### src/rtl/uart_word_rx.sv
`timescale 1ns/1ps
`default_nettype none
// ============================================================================
//  Module      : uart_word_rx
//  Description : 8N1 UART receiver that packs BIT_WIDTH/8 consecutive bytes
//                (first byte in the low lane) into one word with a strobe.
//  Revision    : 1.0 - initial release
// ============================================================================
module uart_word_rx #(
  parameter int CLKS_PER_BIT = 16,
  parameter int BIT_WIDTH    = 32,
  parameter int TIMEOUT_BITS = 20
) (
  input  logic                 clk,
  input  logic                 rst,
  input  logic                 rx_serial,
  output logic [BIT_WIDTH-1:0] UART_DATA,
  output logic                 W_UART,
  output logic                 frame_err,
  output logic                 busy
);

  localparam int NBYTES   = BIT_WIDTH / 8;
  localparam int IW       = (NBYTES > 1) ? $clog2(NBYTES) : 1;
  localparam int CW       = $clog2(CLKS_PER_BIT);
  localparam int HALF     = CLKS_PER_BIT / 2;
  localparam int TO_LIMIT = TIMEOUT_BITS * CLKS_PER_BIT;
  localparam int TW       = $clog2(TO_LIMIT + 1);

  typedef enum logic [1:0] {
    S_IDLE  = 2'd0,
    S_START = 2'd1,
    S_DATA  = 2'd2,
    S_STOP  = 2'd3
  } state_t;

  state_t               state_q;
  logic                 sync1_q;
  logic                 rxs_q;
  logic [CW-1:0]        cnt_q;
  logic [2:0]           bit_idx_q;
  logic [IW-1:0]        byte_idx_q;
  logic [TW-1:0]        to_cnt_q;
  logic [7:0]           shift_q;
  logic [BIT_WIDTH-1:0] asm_q;
  logic [BIT_WIDTH-1:0] asm_d;
  logic                 last_byte;

  // Two-flop synchronizer; resets to the idle (high) line level
  always_ff @(posedge clk) begin
    if (rst) begin
      sync1_q <= 1'b1;
      rxs_q   <= 1'b1;
    end else begin
      sync1_q <= rx_serial;
      rxs_q   <= sync1_q;
    end
  end

  // Assembly register with the current byte dropped into lane byte_idx_q
  always_comb begin
    asm_d = asm_q;
    for (int b = 0; b < NBYTES; b++) begin
      if (byte_idx_q == IW'(b)) asm_d[8*b +: 8] = shift_q;
    end
  end

  assign last_byte = (byte_idx_q == IW'(NBYTES - 1));
  assign busy      = (state_q != S_IDLE);

  // Receive FSM: frame timing, byte assembly, word strobe and idle timeout
  always_ff @(posedge clk) begin
    if (rst) begin
      state_q    <= S_IDLE;
      cnt_q      <= '0;
      bit_idx_q  <= '0;
      byte_idx_q <= '0;
      to_cnt_q   <= '0;
      shift_q    <= '0;
      asm_q      <= '0;
      UART_DATA  <= '0;
      W_UART     <= 1'b0;
      frame_err  <= 1'b0;
    end else begin
      W_UART    <= 1'b0;
      frame_err <= 1'b0;
      case (state_q)
        S_IDLE: begin
          cnt_q     <= '0;
          bit_idx_q <= '0;
          if (!rxs_q) begin
            state_q  <= S_START;
            to_cnt_q <= '0;
          end else if (byte_idx_q != '0) begin
            // A partial word left idle too long is dropped without notice
            if (to_cnt_q == TW'(TO_LIMIT - 1)) begin
              byte_idx_q <= '0;
              to_cnt_q   <= '0;
            end else begin
              to_cnt_q <= to_cnt_q + 1'b1;
            end
          end else begin
            to_cnt_q <= '0;
          end
        end
        S_START: begin
          // Mid-start-bit check rejects short glitches on the line
          if (cnt_q == CW'(HALF - 1)) begin
            cnt_q   <= '0;
            state_q <= rxs_q ? S_IDLE : S_DATA;
          end else begin
            cnt_q <= cnt_q + 1'b1;
          end
        end
        S_DATA: begin
          if (cnt_q == CW'(CLKS_PER_BIT - 1)) begin
            cnt_q              <= '0;
            shift_q[bit_idx_q] <= rxs_q;
            if (bit_idx_q == 3'd7) begin
              bit_idx_q <= '0;
              state_q   <= S_STOP;
            end else begin
              bit_idx_q <= bit_idx_q + 1'b1;
            end
          end else begin
            cnt_q <= cnt_q + 1'b1;
          end
        end
        S_STOP: begin
          if (cnt_q == CW'(CLKS_PER_BIT - 1)) begin
            cnt_q   <= '0;
            state_q <= S_IDLE;
            if (rxs_q) begin
              asm_q <= asm_d;
              if (last_byte) begin
                UART_DATA  <= asm_d;
                W_UART     <= 1'b1;
                byte_idx_q <= '0;
              end else begin
                byte_idx_q <= byte_idx_q + 1'b1;
              end
            end else begin
              // Bad stop bit: drop the byte and restart word alignment
              frame_err  <= 1'b1;
              byte_idx_q <= '0;
            end
          end else begin
            cnt_q <= cnt_q + 1'b1;
          end
        end
        default: state_q <= S_IDLE;
      endcase
    end
  end

endmodule
`default_nettype wire

### config.mk
export PLATFORM = ihp-sg13g2
export DESIGN_NAME = uart_word_rx
export DESIGN_NICKNAME = d
export VERILOG_FILES = /design/src/rtl/uart_word_rx.sv
export SDC_FILE = /design/constraint.sdc
export NUM_CORES = 1
export LEC_CHECK = 0
export ABC_CLOCK_PERIOD_IN_PS = 2270
export BUFFER_PORTS_ARGS = -buffer_cell sg13g2_buf_2
export CORE_ASPECT_RATIO = 2
export CORE_UTILIZATION = 35
export DETAILED_ROUTE_END_ITERATION = 16
export GPL_TIMING_DRIVEN = 0
export PLACE_DENSITY = 0.63
export SYNTH_ARGS = -nofsm -noshare
export SYNTH_HDL_FRONTEND = slang
export SYNTH_SLANG_ARGS = --single-unit
### constraint.sdc
create_clock -name clk -period 2.27 [get_ports clk]
set_clock_uncertainty 0.2 [all_clocks]
set_input_delay 0.3405 -clock clk [delete_from_list [all_inputs] [get_ports clk]]
set_output_delay 0.3405 -clock clk [all_outputs]
set_load 0.02 [all_outputs]
### ihp-sg13g2_excerpts/config.mk
# Some lines of ihp-sg13g2/config.mk
# A value set with ?= is a default, which the design's own settings replace.
export DONT_USE_CELLS += \
sg13g2_lgcp_1 \
sg13g2_sighold \
sg13g2_slgcp_1 \
sg13g2_dfrbp_2
export CORE_MARGIN ?= 17.5
export PLACE_DENSITY ?= 0.65
export MIN_ROUTING_LAYER    ?= Metal2
export MAX_ROUTING_LAYER    ?= Metal5
### ihp-sg13g2_excerpts/tech.lef
# Some lines of ihp-sg13g2/lef/sg13g2_tech.lef
LAYER Metal1
  TYPE ROUTING ;
  DIRECTION HORIZONTAL ;
  PITCH 0.42 ;
  WIDTH 0.16 ;
END Metal1
LAYER Metal2
  TYPE ROUTING ;
  DIRECTION VERTICAL ;
  PITCH 0.48 ;
  WIDTH 0.20 ;
END Metal2
LAYER Metal3
  TYPE ROUTING ;
  DIRECTION HORIZONTAL ;
  PITCH 0.42 ;
  WIDTH 0.20 ;
END Metal3
LAYER Metal4
  TYPE ROUTING ;
  DIRECTION VERTICAL ;
  PITCH 0.48 ;
  WIDTH 0.20 ;
END Metal4
LAYER Metal5
  TYPE ROUTING ;
  DIRECTION HORIZONTAL ;
  PITCH 0.42 ;
  WIDTH 0.20 ;
END Metal5
# Some lines of ihp-sg13g2/lef/sg13g2_stdcell.lef
SITE CoreSite
  CLASS CORE ;
  SIZE 0.48 BY 3.78 ;
END CoreSite
### ihp-sg13g2_excerpts/setRC.tcl
# Some lines of ihp-sg13g2/setRC.tcl
# Resistance in kohm and capacitance in pF, per um of wire. Final timing uses extracted values instead.
set_layer_rc -layer Metal2 -resistance 2.53519E-03 -capacitance 1.69121E-04
set_layer_rc -layer Metal3 -resistance 1.54329E-03 -capacitance 1.82832E-04
set_layer_rc -layer Metal4 -resistance 6.31424E-04 -capacitance 1.66454E-04
set_layer_rc -layer Metal5 -resistance 6.84051E-04 -capacitance 8.57431E-05
set_wire_rc -signal -resistance 2.07259E-03 -capacitance 1.73072E-04
set_wire_rc -clock -resistance 2.48603E-03 -capacitance 1.44812E-04
### ihp-sg13g2_excerpts/cells.lib
/* Excerpt of the cell library that the flow read, with its values unchanged. It holds, for a
   selection of cell families, the type with the most total area after synthesis of run 1. Some
   cells of the worst setup path after layout of run 1 are included. Some of that path's arcs have
   their delay table, with only the index points near the path's slews and loads. Further tables are
   examples, with their first few index points only. Everything else is left out. */
/* ihp-sg13g2/lib/sg13g2_stdcell_typ_1p20V_25C.lib */
library (sg13g2_stdcell_typ_1p20V_25C) {
  delay_model : table_lookup;
  capacitive_load_unit (1,pf);
  leakage_power_unit : "1pW";
  time_unit : "1ns";
  voltage_unit : "1V";
  input_threshold_pct_fall : 50;
  input_threshold_pct_rise : 50;
  nom_temperature : 25;
  nom_voltage : 1.2;
  output_threshold_pct_fall : 50;
  output_threshold_pct_rise : 50;
  slew_lower_threshold_pct_fall : 20;
  slew_lower_threshold_pct_rise : 20;
  slew_upper_threshold_pct_fall : 80;
  slew_upper_threshold_pct_rise : 80;
  operating_conditions (sg13g2_stdcell_typ_1p20V_25C) {
    process : 1;
    temperature : 25;
    voltage : 1.2;
  }
  power_lut_template (POWER_7x7ds1) {
    variable_1 : input_transition_time;
    variable_2 : total_output_net_capacitance;
  }
  lu_table_template (TIMING_DELAY_7x7ds1) {
    variable_1 : input_net_transition;
    variable_2 : total_output_net_capacitance;
  }
  power_lut_template (passive_POWER_7x1ds1) {
    variable_1 : input_transition_time;
  }
  cell (sg13g2_a21oi_1) {
    area : 9.072;
    pin (Y) {
      direction : "output";
      function : "!((A1*A2)+B1)";
      timing () {
        related_pin : "A1";
        timing_sense : negative_unate;
        timing_type : combinational;
        cell_rise (TIMING_DELAY_7x7ds1) {
          index_1 ("0.0186, 0.0966, 0.174");
          index_2 ("0.001, 0.0234, 0.039");
          values ( \
            "0.0469102, 0.178703, 0.268736", \
            "0.0726478, 0.211162, 0.301619", \
            "0.0867366, 0.238452, 0.33006" \
          );
        }
      }
    }
    pin (A1) {
      direction : "input";
      capacitance : 0.00301392;
      rise_capacitance : 0.00298592;
      fall_capacitance : 0.00304192;
    }
    pin (A2) {
      direction : "input";
      capacitance : 0.00304949;
      rise_capacitance : 0.00309582;
      fall_capacitance : 0.00300316;
    }
    pin (B1) {
      direction : "input";
      capacitance : 0.00287829;
      rise_capacitance : 0.0029488;
      fall_capacitance : 0.00280779;
    }
  }
  cell (sg13g2_a22oi_1) {
    area : 10.8486;
    cell_leakage_power : 138.865;
    pin (Y) {
      direction : "output";
      function : "!((A1*A2)+(B1*B2))";
    }
    pin (A1) {
      direction : "input";
      capacitance : 0.00310361;
      rise_capacitance : 0.00308057;
      fall_capacitance : 0.00312665;
    }
    pin (A2) {
      direction : "input";
      capacitance : 0.00309569;
      rise_capacitance : 0.00314706;
      fall_capacitance : 0.00304433;
    }
    pin (B1) {
      direction : "input";
      capacitance : 0.00303787;
      rise_capacitance : 0.00317505;
      fall_capacitance : 0.0029007;
    }
    pin (B2) {
      direction : "input";
      capacitance : 0.00301539;
      rise_capacitance : 0.00307879;
      fall_capacitance : 0.002952;
    }
  }
  cell (sg13g2_buf_1) {
    area : 7.2576;
    pin (X) {
      direction : "output";
      function : "A";
      timing () {
        related_pin : "A";
        timing_sense : positive_unate;
        timing_type : combinational;
        cell_rise (TIMING_DELAY_7x7ds1) {
          index_1 ("0.0186, 0.0966, 0.174");
          index_2 ("0.0234, 0.039, 0.0648, 0.108");
          values ( \
            "0.115315, 0.158891, 0.230819, 0.350969", \
            "0.149228, 0.192875, 0.26469, 0.385024", \
            "0.170779, 0.214343, 0.286279, 0.406452" \
          );
        }
      }
    }
    pin (A) {
      direction : "input";
      capacitance : 0.00226339;
      rise_capacitance : 0.00229273;
      fall_capacitance : 0.00223405;
    }
  }
  cell (sg13g2_dfrbpq_1) {
    area : 48.9888;
    cell_leakage_power : 510.516;
    pin (Q) {
      direction : "output";
      function : "IQ";
      timing () {
        related_pin : "CLK";
        timing_sense : non_unate;
        timing_type : rising_edge;
        cell_rise (TIMING_DELAY_7x7ds1) {
          index_1 ("0.0186, 0.0966");
          index_2 ("0.001, 0.0234");
          values ( \
            "0.156312, 0.221556", \
            "0.193883, 0.259702" \
          );
        }
      }
    }
    pin (CLK) {
      direction : "input";
      capacitance : 0.00276968;
      rise_capacitance : 0.00296935;
      fall_capacitance : 0.00253673;
      internal_power () {
        rise_power (passive_POWER_7x1ds1) {
          index_1 ("0.0186, 0.0966");
          values ( \
            "0.0110468, 0.0106605" \
          );
        }
      }
    }
    pin (D) {
      direction : "input";
      capacitance : 0.00141962;
      rise_capacitance : 0.00140953;
      fall_capacitance : 0.00142972;
    }
    pin (RESET_B) {
      direction : "input";
      capacitance : 0.00508666;
      rise_capacitance : 0.00509659;
      fall_capacitance : 0.00507838;
    }
    ff (IQ,IQN) {
      clear : "RESET_B'";
      clocked_on : "CLK";
      next_state : "D";
    }
  }
  cell (sg13g2_inv_1) {
    area : 5.4432;
    cell_leakage_power : 63.0032;
    pin (Y) {
      direction : "output";
      function : "!(A)";
    }
    pin (A) {
      direction : "input";
      capacitance : 0.00286745;
      rise_capacitance : 0.0029192;
      fall_capacitance : 0.00281571;
    }
  }
  cell (sg13g2_mux2_1) {
    area : 18.144;
    cell_leakage_power : 246.339;
    pin (X) {
      direction : "output";
      function : "(!S*A0)+(S*A1)";
      internal_power () {
        related_pin : "S";
        rise_power (POWER_7x7ds1) {
          index_1 ("0.0186, 0.0966, 0.174");
          index_2 ("0.001, 0.0234, 0.039");
          values ( \
            "0.00907677, 0.00945737, 0.00948487", \
            "0.00898543, 0.00934673, 0.00940513", \
            "0.00895423, 0.00924473, 0.00930633" \
          );
        }
      }
    }
    pin (A0) {
      direction : "input";
      capacitance : 0.00278055;
      rise_capacitance : 0.00282301;
      fall_capacitance : 0.00273808;
    }
    pin (A1) {
      direction : "input";
      capacitance : 0.00288461;
      rise_capacitance : 0.0029269;
      fall_capacitance : 0.00284232;
    }
    pin (S) {
      direction : "input";
      capacitance : 0.00505031;
      rise_capacitance : 0.00509659;
      fall_capacitance : 0.00500403;
    }
  }
  cell (sg13g2_nand2_1) {
    area : 7.2576;
    cell_leakage_power : 81.2456;
    pin (Y) {
      direction : "output";
      function : "!(A*B)";
      timing () {
        related_pin : "B";
        timing_sense : negative_unate;
        timing_type : combinational;
        cell_fall (TIMING_DELAY_7x7ds1) {
          index_1 ("0.0966, 0.174");
          index_2 ("0.001, 0.0234");
          values ( \
            "0.0596944, 0.16506", \
            "0.0739712, 0.196359" \
          );
        }
      }
    }
    pin (A) {
      direction : "input";
      capacitance : 0.00288593;
      rise_capacitance : 0.00292764;
      fall_capacitance : 0.00284422;
    }
    pin (B) {
      direction : "input";
      capacitance : 0.00297812;
      rise_capacitance : 0.00309603;
      fall_capacitance : 0.0028602;
    }
  }
  cell (sg13g2_nand3_1) {
    area : 9.072;
    pin (Y) {
      direction : "output";
      function : "!(A*B*C)";
      timing () {
        related_pin : "B";
        timing_sense : negative_unate;
        timing_type : combinational;
        cell_fall (TIMING_DELAY_7x7ds1) {
          index_1 ("0.0966, 0.174, 0.3294");
          index_2 ("0.001, 0.0234, 0.039");
          values ( \
            "0.0793009, 0.223065, 0.316535", \
            "0.0964369, 0.254611, 0.349713", \
            "0.119542, 0.308527, 0.411013" \
          );
        }
      }
    }
    pin (A) {
      direction : "input";
      capacitance : 0.00287977;
      rise_capacitance : 0.00291574;
      fall_capacitance : 0.0028438;
    }
    pin (B) {
      direction : "input";
      capacitance : 0.00300949;
      rise_capacitance : 0.00311491;
      fall_capacitance : 0.00290407;
    }
    pin (C) {
      direction : "input";
      capacitance : 0.00297917;
      rise_capacitance : 0.00310025;
      fall_capacitance : 0.00285809;
    }
  }
  cell (sg13g2_nor3_2) {
    area : 16.3296;
    pin (Y) {
      direction : "output";
      function : "!(A+B+C)";
      timing () {
        related_pin : "C";
        timing_sense : negative_unate;
        timing_type : combinational;
        cell_rise (TIMING_DELAY_7x7ds1) {
          index_1 ("0.0966, 0.174");
          index_2 ("0.001, 0.0468, 0.078");
          values ( \
            "0.0695274, 0.282839, 0.420789", \
            "0.0837911, 0.313448, 0.451341" \
          );
        }
      }
    }
    pin (A) {
      direction : "input";
      capacitance : 0.00575969;
      rise_capacitance : 0.00569391;
      fall_capacitance : 0.00582547;
    }
    pin (B) {
      direction : "input";
      capacitance : 0.0057518;
      rise_capacitance : 0.00575015;
      fall_capacitance : 0.00575344;
    }
    pin (C) {
      direction : "input";
      capacitance : 0.00557185;
      rise_capacitance : 0.00574315;
      fall_capacitance : 0.00540054;
    }
  }
}
# [Cells and area after synthesis of run 1, for the excerpt's cell types]
[synth_cell_usage] lib_cell="dfrbpq_1" count=88 total_area_um2=4311.0
[synth_cell_usage] lib_cell="mux2_1" count=27 total_area_um2=489.9
[synth_cell_usage] lib_cell="nand2_1" count=58 total_area_um2=420.9
[synth_cell_usage] lib_cell="a22oi_1" count=38 total_area_um2=412.2
[synth_cell_usage] lib_cell="a21oi_1" count=39 total_area_um2=353.8
[synth_cell_usage] lib_cell="inv_1" count=37 total_area_um2=201.4
[synth_cell_usage] lib_cell="buf_1" count=23 total_area_um2=166.9
[synth_cell_usage] lib_cell="nand3_1" count=13 total_area_um2=117.9
[synth_cell_usage] lib_cell="nor3_2" count=2 total_area_um2=32.7
[synth_cell_usage] lib_cell="types not in the excerpt (23)" count=115 total_area_um2=1183.0
[synth_cell_usage] lib_cell="total" count=440 total_area_um2=7689.8

# [Slew, load and delay along the final worst setup path of run 1]
# Extracted parasitics: loads include the wires, and delays are computed at the effective capacitance, not at the whole load.
[layout_launch] path_type="flip-flop to flip-flop" launch_clk_at_ns=0.2928
[layout_path_arcs] lib_cell="dfrbpq_1" pins="CLK to Q" edges="rise to rise" wire_delay_in_ns=0.0000 input_transition_ns=0.0287 fanout=1 output_load_pF=0.0096 arc_delay_ns=0.1863 t_out_ns=0.4791
[layout_path_arcs] lib_cell="buf_8" pins="A to X" edges="rise to rise" wire_delay_in_ns=0.0001 input_transition_ns=0.0487 fanout=2 output_load_pF=0.0164 arc_delay_ns=0.0765 t_out_ns=0.5557
[layout_path_arcs] lib_cell="buf_1" pins="A to X" edges="rise to rise" wire_delay_in_ns=0.0002 input_transition_ns=0.0229 fanout=8 output_load_pF=0.0412 arc_delay_ns=0.1664 t_out_ns=0.7222
[layout_path_arcs] lib_cell="nand3_1" pins="B to Y" edges="rise to fall" wire_delay_in_ns=0.0011 input_transition_ns=0.1728 fanout=3 output_load_pF=0.0126 arc_delay_ns=0.1779 t_out_ns=0.9012
[layout_path_arcs] lib_cell="nand2b_2" pins="A_N to Y" edges="fall to fall" wire_delay_in_ns=0.0001 input_transition_ns=0.1374 fanout=5 output_load_pF=0.0325 arc_delay_ns=0.2079 t_out_ns=1.1092
[layout_path_arcs] lib_cell="nor3_2" pins="C to Y" edges="fall to rise" wire_delay_in_ns=0.0007 input_transition_ns=0.1208 fanout=7 output_load_pF=0.0391 arc_delay_ns=0.2551 t_out_ns=1.3650
[layout_path_arcs] lib_cell="buf_8" pins="A to X" edges="rise to rise" wire_delay_in_ns=0.0009 input_transition_ns=0.2764 fanout=3 output_load_pF=0.0123 arc_delay_ns=0.1465 t_out_ns=1.5124
[layout_path_arcs] lib_cell="buf_1" pins="A to X" edges="rise to rise" wire_delay_in_ns=0.0000 input_transition_ns=0.0323 fanout=8 output_load_pF=0.0330 arc_delay_ns=0.1478 t_out_ns=1.6603
[layout_path_arcs] lib_cell="nand2_1" pins="B to Y" edges="rise to fall" wire_delay_in_ns=0.0003 input_transition_ns=0.1402 fanout=1 output_load_pF=0.0044 arc_delay_ns=0.0850 t_out_ns=1.7455
[layout_path_arcs] lib_cell="a21oi_1" pins="A1 to Y" edges="fall to rise" wire_delay_in_ns=0.0000 input_transition_ns=0.0670 fanout=1 output_load_pF=0.0044 arc_delay_ns=0.0838 t_out_ns=1.8294
[layout_path_end] arrival_ns=1.8294 required_ns=2.2306 path_slack_ns=0.4012

==> impl_metrics.ini, run 1 <==
[place]
place_hpwl_mm = 10.9
place.gp.congestion = 0.468
dpl-instance-area_sq_mm = 0.00879
portBuffers = 36

[timing]
fmax_mhz = 535
tightest_slew_ns = 0.344
fin_tns_setup_ns = 0
hold_violations = 0
drv_fanout = 1
slew_headroom_pct = 86.3
fin_crit_ns = 1.87
rsz0062_at_grt = false
setup_viol = 0
maxSlewViolCount = 0
min_period_over_period_pct = 82.3

[floorplan]
die_w_um = 140
num_rows = 55
start_util_pct = 35.5
dieArea_sq_mm = 0.0342
io_pins = 38
tapCellCount = 0
die_h_um = 245
fp.coreArea_sq_mm = 0.0217

[clock_tree]
cts_tree = done
numCtsBuffers = 17
cts-htree-levels = 4
root_buffer = buf_8
cts_max_path_buffers = 2
cts.sinks = 88
path_clk_slew_ns = 0.03
clk_latency_ns = 0.29
cts_setup_buffers = 0

[critical_path]
required_ns = 2.23
slowest_delay_ns = 0.26
slowest_stage = nor3_2
worstPathCellList = buf_8, buf_1, nand3_1, nand2b_2, nor3_2, buf_8, buf_1, nand2_1, a21oi_1
end_kind = flop
criticalPathCategory = flop to flop
cp-start-kind = flop
crit_fanout = 8
cp_data_arrival_time_ns = 1.83

[routing]
initialDrtViolationCount = 124
num_vias = 3279
antenna_left = 0
drcViolationCount = 0
avgViaCountPerCell = 5.38
routed_wl_mm = 13.8
wl_per_cell_um = 22.7
firstDrtPassIters = 4

[logic_synthesis]
syn_area_per_cell_sq_um = 17.5
synthFlopType = dfrbpq_1
netlist.area_leader.share_pct = 56.1
synth-seq-cells = 88
netlist_top_cells_area = dfrbpq_1 56%, mux2_1 6.4%, nand2_1 5.5%
yosysMostFrequentCell = dfrbpq_1
synth-seq-area-share_pct = 56.1
ys_types = 32
synthCells = 440
synth_area_leader_cell = dfrbpq_1
ys_warn_count = 1
synth_common_cells = 88 x dfrbpq_1, 58 x nand2_1, 39 x a21oi_1
syn_area_sq_mm = 0.00769

[grt]
grt-ovfl-total = 0
antenna_found_initial = 0
gr-usage-all-layers_pct = 5.95
grt_max_degree = 17
grt_pass1_vias = 3251
grt_pass1_wl_mm = 22.2

[finish]
regArea_sq_mm = 0.00431
fillers = 1348
finalInstanceArea_sq_mm = 0.00961
num_antenna_cells = 0
drive_gt1_share_pct = 12.0
synthToLayoutAreaGrowth_pct = 25.0
nets = 607
multi_input_area_sq_mm = 0.00280

[min_path]
hold_path.class = flop to flop

[power_and_ir_drop]
vdd_drop_max_uv = 7790
p_leak_nw = 791
power_density_mw_per_mm2 = 384

[status]
violations = max-fanout violations
status = finished, violations left

[run]
maxCapViolations = 0
per-layer routing:
layer | vias to the layer above | routed length [um] | track usage, %
Metal4 | 0 | 523 | 0
Metal1 | 1805 | - | -
Metal3 | 58 | 4650 | 7.07
Metal2 | 1416 | 8650 | 18.2
Metal5 | - | 0 | 0
kinds of logic (layout without fill, tap and decap cells):
group / Yosys count / in the layout / synth area share (%)
other: 1 / 88 / 0.0944
AO/OA/AOI/OAI: 95 / 95 / 12.2
multiplexers: 27 / 27 / 6.37
buffers and inverters: 72 / 155 / 7.41
XOR/XNOR: 5 / 5 / 0.944
flip-flops: 88 / 88 / 56.1
AND/OR/NAND/NOR: 152 / 152 / 16.9
placed cells by master, fill, tap and decap left out, drive strengths merged, types with 2 or more instances in the layout:
| cell | netlist | layout |
|---|---|---|
| xor2 | 3 | 3 |
| nand2b | 27 | 27 |
| a21oi | 39 | 39 |
| buf | 35 | 109 |
| and4 | 2 | 2 |
| nor2 | 24 | 24 |
| nor4 | 3 | 3 |
| a22oi | 38 | 38 |
| mux2 | 27 | 27 |
| inv | 37 | 45 |
| or2 | 3 | 3 |
| xnor2 | 2 | 2 |
| o21ai | 16 | 16 |
| nand3 | 13 | 13 |
| dfrbpq | 88 | 88 |
| nand2 | 58 | 58 |
| nor2b | 10 | 10 |
| nor3 | 9 | 9 |
| tiehi | 1 | 88 |
cell type report:
type | count | area share (%)
Sequential cell | 88 | 44.9
Multi-Input combinational cell | 279 | 29.2
Clock buffer | 17 | 7.80
Tie cell | 88 | 6.65
Timing Repair Buffer | 58 | 5.15
Buffer | 35 | 3.83
Inverter | 37 | 2.10
Clock inverter | 8 | 0.453
sequential cells by signal (all words and copies together), names as in the netlist:
name / count
cnt_q: 4
W_UART: 1
rxs_q: 1
byte_idx_q: 2
state_q: 2
bit_idx_q: 3
asm_q: 24
to_cnt_q: 9
shift_q: 8
sync1_q: 1
frame_err: 1
UART_DATA: 32
power breakdown:
group,switching [mW],internal (mW)
clock network,0.476,1.06
logic,0.0410,0.0100
registers,0.00183,2.10
final timing paths:
kind                   start  endpoint  slack, ns  cells past startpoint
hold reg to reg      sync1_q     rxs_q       0.08                      1
setup reg to reg  state_q[1]  asm_q[3]       0.40                      9
setup / recovery  state_q[1]  asm_q[3]       0.40                      9
hold / removal       sync1_q     rxs_q       0.08                      1
worst max-delay path: cells and delay by family, from the launching register on:
family,cells,cell delay [ns]
compound gates,1,0.08
buf+inv,4,0.55
flops,1,0.19
simple gates,4,0.73
stage by stage:
stage | setup slack, ns | util (%) | instances | hold slack, ns | power (mW)
floorplan | 0.956 | - | 527 | 0.0665 | 2.15
global placement | 0.757 | 39.9 | 563 | 0.0686 | 2.16
detailed placement | 0.411 | 40.6 | 583 | 0.0728 | 2.17
CTS | 0.390 | 44.3 | 609 | 0.0831 | 3.72
global route | 0.276 | 44.4 | 610 | 0.0944 | 3.80
finish | 0.401 | 44.4 | 610 | 0.0809 | 3.69
repair_timing:
action / 4_1_cts / 5_1_grt
hold endpoints to repair: 1 / 0
hold buffers: 1 / 0
gates resized for setup: 0 / 0
No activity file was read; power rests on OpenSTA's default activity.
==> run 2, diff against run 1 <==
Settings changed: ABC_CLOCK_PERIOD_IN_PS 2270 to 1900.
Clock period 2.27 ns to 1.9 ns, I/O delays scaled along.
==> run 2 against run 1 <==
Compared with the run above:
- the run still ends with max-fanout violations unresolved
- routed wire length grew 0.70%
- cell count is 0.66% higher
- critical path depth is the same
- clock power grew 19%
- sequential power grew 20%
- worst setup slack lost 0.29 ns
- first-iteration DRC count shrank 2.4%
- power increased by 20%
- sequential share of layout area decreased by 0.17 points
- register-to-register slack lost 0.29 ns
- critical path type unchanged
==> impl_metrics.ini, run 2 (synthesized netlist as in run 1, its figures left out) <==
[status]
status = finished, violations left
violations = max-fanout violations

[critical_path]
critPathTopFamily = simple AND/OR/NAND/NOR gates
slowest_stage = nand2b_2
rr_endpoint = asm_q[3]
worstSetupEndpoint = asm_q[3]
criticalPathCategory = flop to flop
required_ns = 1.86
reg2regPathDepth = 9
slowest_delay_ns = 0.21
critical_path_depth = 9
worstPathCellList = buf_8, buf_1, nand3_1, nand2b_2, nor3_2, buf_8, buf_1, nand2_1, a21oi_1
r2r_setup_slack_ns = 0.11
crit_buf_inv = 4
end_kind = flop
crit_start = state_q[1]
crit_fanout = 8
cp_data_arrival_time_ns = 1.75
r2r-start = state_q[1]
cp-start-kind = flop

[power_and_ir_drop]
p_leak_nw = 789
p_switching_mw = 0.624
p_sw_share_pct = 14.1
combPwrFrac_pct = 1.4
vdd_drop_max_uv = 11700
power_density_mw_per_mm2 = 458
power_mw = 4.42
internal_power_mw = 3.79
p_clk_share_pct = 41.8
seq_power_share_pct = 56.8

[floorplan]
fp.coreArea_sq_mm = 0.0217
start_util_pct = 35.5
dieArea_sq_mm = 0.0342
io_pins = 38
die_h_um = 245
num_rows = 55
tapCellCount = 0
die_w_um = 140

[routing]
routed_wl_mm = 13.9
avgViaCountPerCell = 5.47
antenna_left = 0
num_vias = 3360
wl_per_cell_um = 22.7
firstDrtPassIters = 4
initialDrtViolationCount = 121
drcViolationCount = 0

[grt]
grt_max_degree = 17
grt_pass1_wl_mm = 22.2
antenna_found_initial = 0
grt-ovfl-total = 0
gr-usage-all-layers_pct = 5.95
grt_pass1_vias = 3251

[timing]
drv_fanout = 1
maxSlewViolCount = 0
slew_headroom_pct = 86.2
tightest_slew_ns = 0.345
fin_crit_ns = 1.79
worst_slack_ns = 0.115
min_period_over_period_pct = 94.0
setup_viol = 0
hold_violations = 0
fmax_mhz = 560
fin_tns_setup_ns = 0

[finish]
drive_gt1_share_pct = 12.1
largest_register_ffs = 32
nets = 611
fillers = 1345
top_regs = UART_DATA: 32 flops, asm_q: 24 flops, to_cnt_q: 9 flops
finalInstanceArea_sq_mm = 0.00965
synthToLayoutAreaGrowth_pct = 25.4
top_register = UART_DATA
final_cell_mix = 88 x dfrbpq_1, 88 x tiehi, 58 x nand2_1
num_antenna_cells = 0
fin_cells = 614

[place]
placed_cells = 583
portBuffers = 36
dpl-instance-area_sq_mm = 0.00879
pre_cts_slack_ns = 0.0405
place.gp.congestion = 0.468
place_hpwl_mm = 10.9

[clock_tree]
cts_max_path_buffers = 2
cts.sinks = 88
cts_tree = done
cts-htree-levels = 4
path_clk_slew_ns = 0.03
numCtsBuffers = 17
root_buffer = buf_8
clk_latency_ns = 0.30

[run]
maxCapViolations = 0

[min_path]
hold_path.class = flop to flop
==> run 2: layout make-up <==
class / count / area, sq um / area share [%]
Tie cell: 88 / 639 / 6.62
Multi-Input combinational cell: 279 / 2810 / 29.1
Clock buffer: 17 / 749 / 7.77
Sequential cell: 88 / 4310 / 44.7
Clock inverter: 8 / 43.5 / 0.451
Buffer: 35 / 368 / 3.82
Inverter: 37 / 201 / 2.09
Timing Repair Buffer: 62 / 524 / 5.44
==> run 2: what timing repair did <==
item                       4_1_cts  5_1_grt
hold endpoints to repair         1        0
setup endpoints to repair        0       31
hold buffers                     1        0
resized for setup                0        1
setup buffers                    0        4
==> run 2: power groups by stage <==
stage / Sequential [mW] / Combinational (mW) / Clock (mW)
2_1_floorplan: 2.53 / 0.0408 / 0
3_3_place_gp: 2.53 / 0.0527 / 0
3_5_place_dp: 2.53 / 0.0574 / 0
4_1_cts: 2.51 / 0.0588 / 1.88
5_1_grt: 2.51 / 0.0720 / 1.96
6_report: 2.51 / 0.0613 / 1.84
==> run 2: worst min path at each step <==
stage	from	end	cells past startpoint
2_1_floorplan	sync1_q	rxs_q	1
3_3_place_gp	sync1_q	rxs_q	1
3_5_place_dp	sync1_q	rxs_q	1
4_1_cts	sync1_q	rxs_q	1
5_1_grt	sync1_q	rxs_q	1
6_report	sync1_q	rxs_q	1
==> run 2: metal layers <==
metal   routed length, um  GRT usage (%)  vias to the layer above
Metal5                  0              0                        -
Metal4                287              0                        0
Metal3               4750           7.07                       68
Metal2               8890           18.2                     1481
Metal1                  -              -                     1811
==> run 2: through the flow <==
| step | hold slack, ns | util [%] |
|---|---|---|
| floorplan | 0.0665 | - |
| global placement | 0.0686 | 39.9 |
| detailed placement | 0.0728 | 40.6 |
| CTS | 0.0831 | 44.3 |
| global route | 0.0944 | 44.5 |
| finish | 0.0805 | 44.5 |
==> run 3, diff against run 2 <==
Settings changed: BUFFER_PORTS_ARGS -buffer_cell sg13g2_buf_2 to -buffer_cell sg13g2_buf_4.
==> run 3 against run 2 <==
Compared with the run above:
- the flow still finishes with violations (max-fanout violations)
- non-clock buffer count unchanged
- routed wire length decreased by 0.53%
- flip-flop and latch count unchanged
- worst setup slack improved by 0.065 ns
- die area stayed put
- clock power is essentially flat
- register-to-register slack better by 0.07 ns
- global-route usage shrank 0.11 points
- worst hold slack got worse by 0.00066 ns
- critical path depth stayed put
- maximum frequency rose by 3.8%
- final area is 2.0% higher
- critical path type unchanged
- critical endpoint is now asm_q[4]
- highest routed layer unchanged
==> impl_metrics.ini, run 3 (synthesized netlist as in run 1, its figures left out) <==
[status]
status = finished, violations left
violations = max-fanout violations

[power_and_ir_drop]
p_sw_share_pct = 14.0
vdd_drop_max_uv = 7950
p_switching_mw = 0.617
power_density_mw_per_mm2 = 448
internal_power_mw = 3.79
p_leak_nw = 790
combPwrFrac_pct = 1.4
p_clk_share_pct = 41.6
seq_power_share_pct = 56.9

[clock_tree]
cts.sinks = 88
numCtsBuffers = 17
clk_latency_ns = 0.29
cts_max_path_buffers = 2
cts_tree = done
path_clk_slew_ns = 0.03
cts-htree-levels = 4
root_buffer = buf_8

[critical_path]
crit_fanout = 8
criticalPathCategory = flop to flop
crit_buf_inv = 4
cp_data_arrival_time_ns = 1.68
slowest_stage = nor3_2
required_ns = 1.86
worstPathCellList = buf_8, buf_2, nand3_1, nand2b_2, nor3_2, buf_8, buf_1, nand2_1, a21oi_1
crit_path_frequent_cell = buf_8
cp-start-kind = flop
end_kind = flop
critPathTopFamily = simple AND/OR/NAND/NOR gates
slowest_delay_ns = 0.21

[run]
maxCapViolations = 0

[timing]
min_period_over_period_pct = 90.5
fin_crit_ns = 1.72
slew_headroom_pct = 86.6
drv_fanout = 1
rsz0062_at_grt = false
setup_viol = 0
fin_tns_setup_ns = 0
tightest_slew_ns = 0.336
hold_violations = 0
maxSlewViolCount = 0
fmax_mhz = 581

[grt]
grt-ovfl-total = 0
grt_pass1_wl_mm = 21.9
gr-usage-all-layers_pct = 5.84
grt_max_degree = 17
grt_pass1_vias = 3305
antenna_found_initial = 0

[place]
place.gp.congestion = 0.476
portBuffers = 36
placed_cells = 583
place_hpwl_mm = 10.9
dpl-instance-area_sq_mm = 0.00899

[floorplan]
start_util_pct = 35.5
fp.coreArea_sq_mm = 0.0217
io_pins = 38
dieArea_sq_mm = 0.0342
die_w_um = 140
num_rows = 55
die_h_um = 245
tapCellCount = 0

[min_path]
hold_path.class = flop to flop

[routing]
drt-metal2-wl_mm = 8.68
routed_wl_mm = 13.8
initialDrtViolationCount = 145
antenna_left = 0
avgViaCountPerCell = 5.44
wl_per_cell_um = 22.6
firstDrtPassIters = 4
wl_metal4_um = 438
metal3_length_mm = 4.73
num_vias = 3342
drcViolationCount = 0

[finish]
top_register = UART_DATA
finalInstanceArea_sq_mm = 0.00984
fillers = 1309
nets = 611
drive_gt1_share_pct = 12.1
fin_cells = 614
top_regs = UART_DATA: 32 flops, asm_q: 24 flops, to_cnt_q: 9 flops
largest_register_ffs = 32
synthToLayoutAreaGrowth_pct = 27.9
num_antenna_cells = 0
final_util_pct = 45.4
final_cell_mix = 88 x dfrbpq_1, 88 x tiehi, 58 x nand2_1
run 3: final timing paths:
check / from / end / slack [ns] / cells after the start
worst max register to register: state_q[1] / asm_q[4] / 0.18 / 9
worst min-delay path: sync1_q / rxs_q / 0.08 / 1
worst max-delay path: state_q[1] / asm_q[4] / 0.18 / 9
worst min register to register: sync1_q / rxs_q / 0.08 / 1
run 3: power groups by stage:
stage | combinational [mW] | sequential (mW) | clock, mW
detailed placement | 0.0585 | 2.53 | 0
CTS | 0.0600 | 2.51 | 1.87
global placement | 0.0537 | 2.53 | 0
finish | 0.0632 | 2.51 | 1.84
floorplan | 0.0408 | 2.53 | 0
global route | 0.0726 | 2.51 | 1.94
run 3: per-layer routing:
| metal | track usage, % | share of wire [%] | vias to the layer above |
|---|---|---|---|
| Metal1 | - | - | 1815 |
| Metal3 | 7.09 | 34 | 63 |
| Metal4 | 0 | 3.2 | 0 |
| Metal5 | 0 | 0 | - |
| Metal2 | 17.6 | 63 | 1464 |
run 3: timing repair:
item	4_1_cts	5_1_grt
endpoints found under the setup margin	0	12
setup buffers	0	4
endpoints found under the hold margin	1	0
hold buffers	1	0
gates resized for setup	0	1
run 3: through the flow:
stage | setup slack [ns] | total power [mW] | hold WS [ns]
6_report | 0.180 | 4.41 | 0.0798
4_1_cts | 0.00380 | 4.44 | 0.0824
3_3_place_gp | 0.371 | 2.59 | 0.0687
5_1_grt | 0.0755 | 4.52 | 0.0917
3_5_place_dp | 0.0133 | 2.59 | 0.0718
2_1_floorplan | 0.586 | 2.57 | 0.0665
run 3: final cells by class:
| type | instances | area (sq um) | share of cell area, % |
|---|---|---|---|
| clock buffers | 17 | 749 | 7.62 |
| repair buffers | 62 | 722 | 7.34 |
| tie cells | 88 | 639 | 6.49 |
| inverters | 37 | 201 | 2.05 |
| multi-input cells | 279 | 2800 | 28.5 |
| plain buffers | 35 | 368 | 3.74 |
| clock inverters | 8 | 43.5 | 0.443 |
| flip-flops and latches | 88 | 4310 | 43.8 |
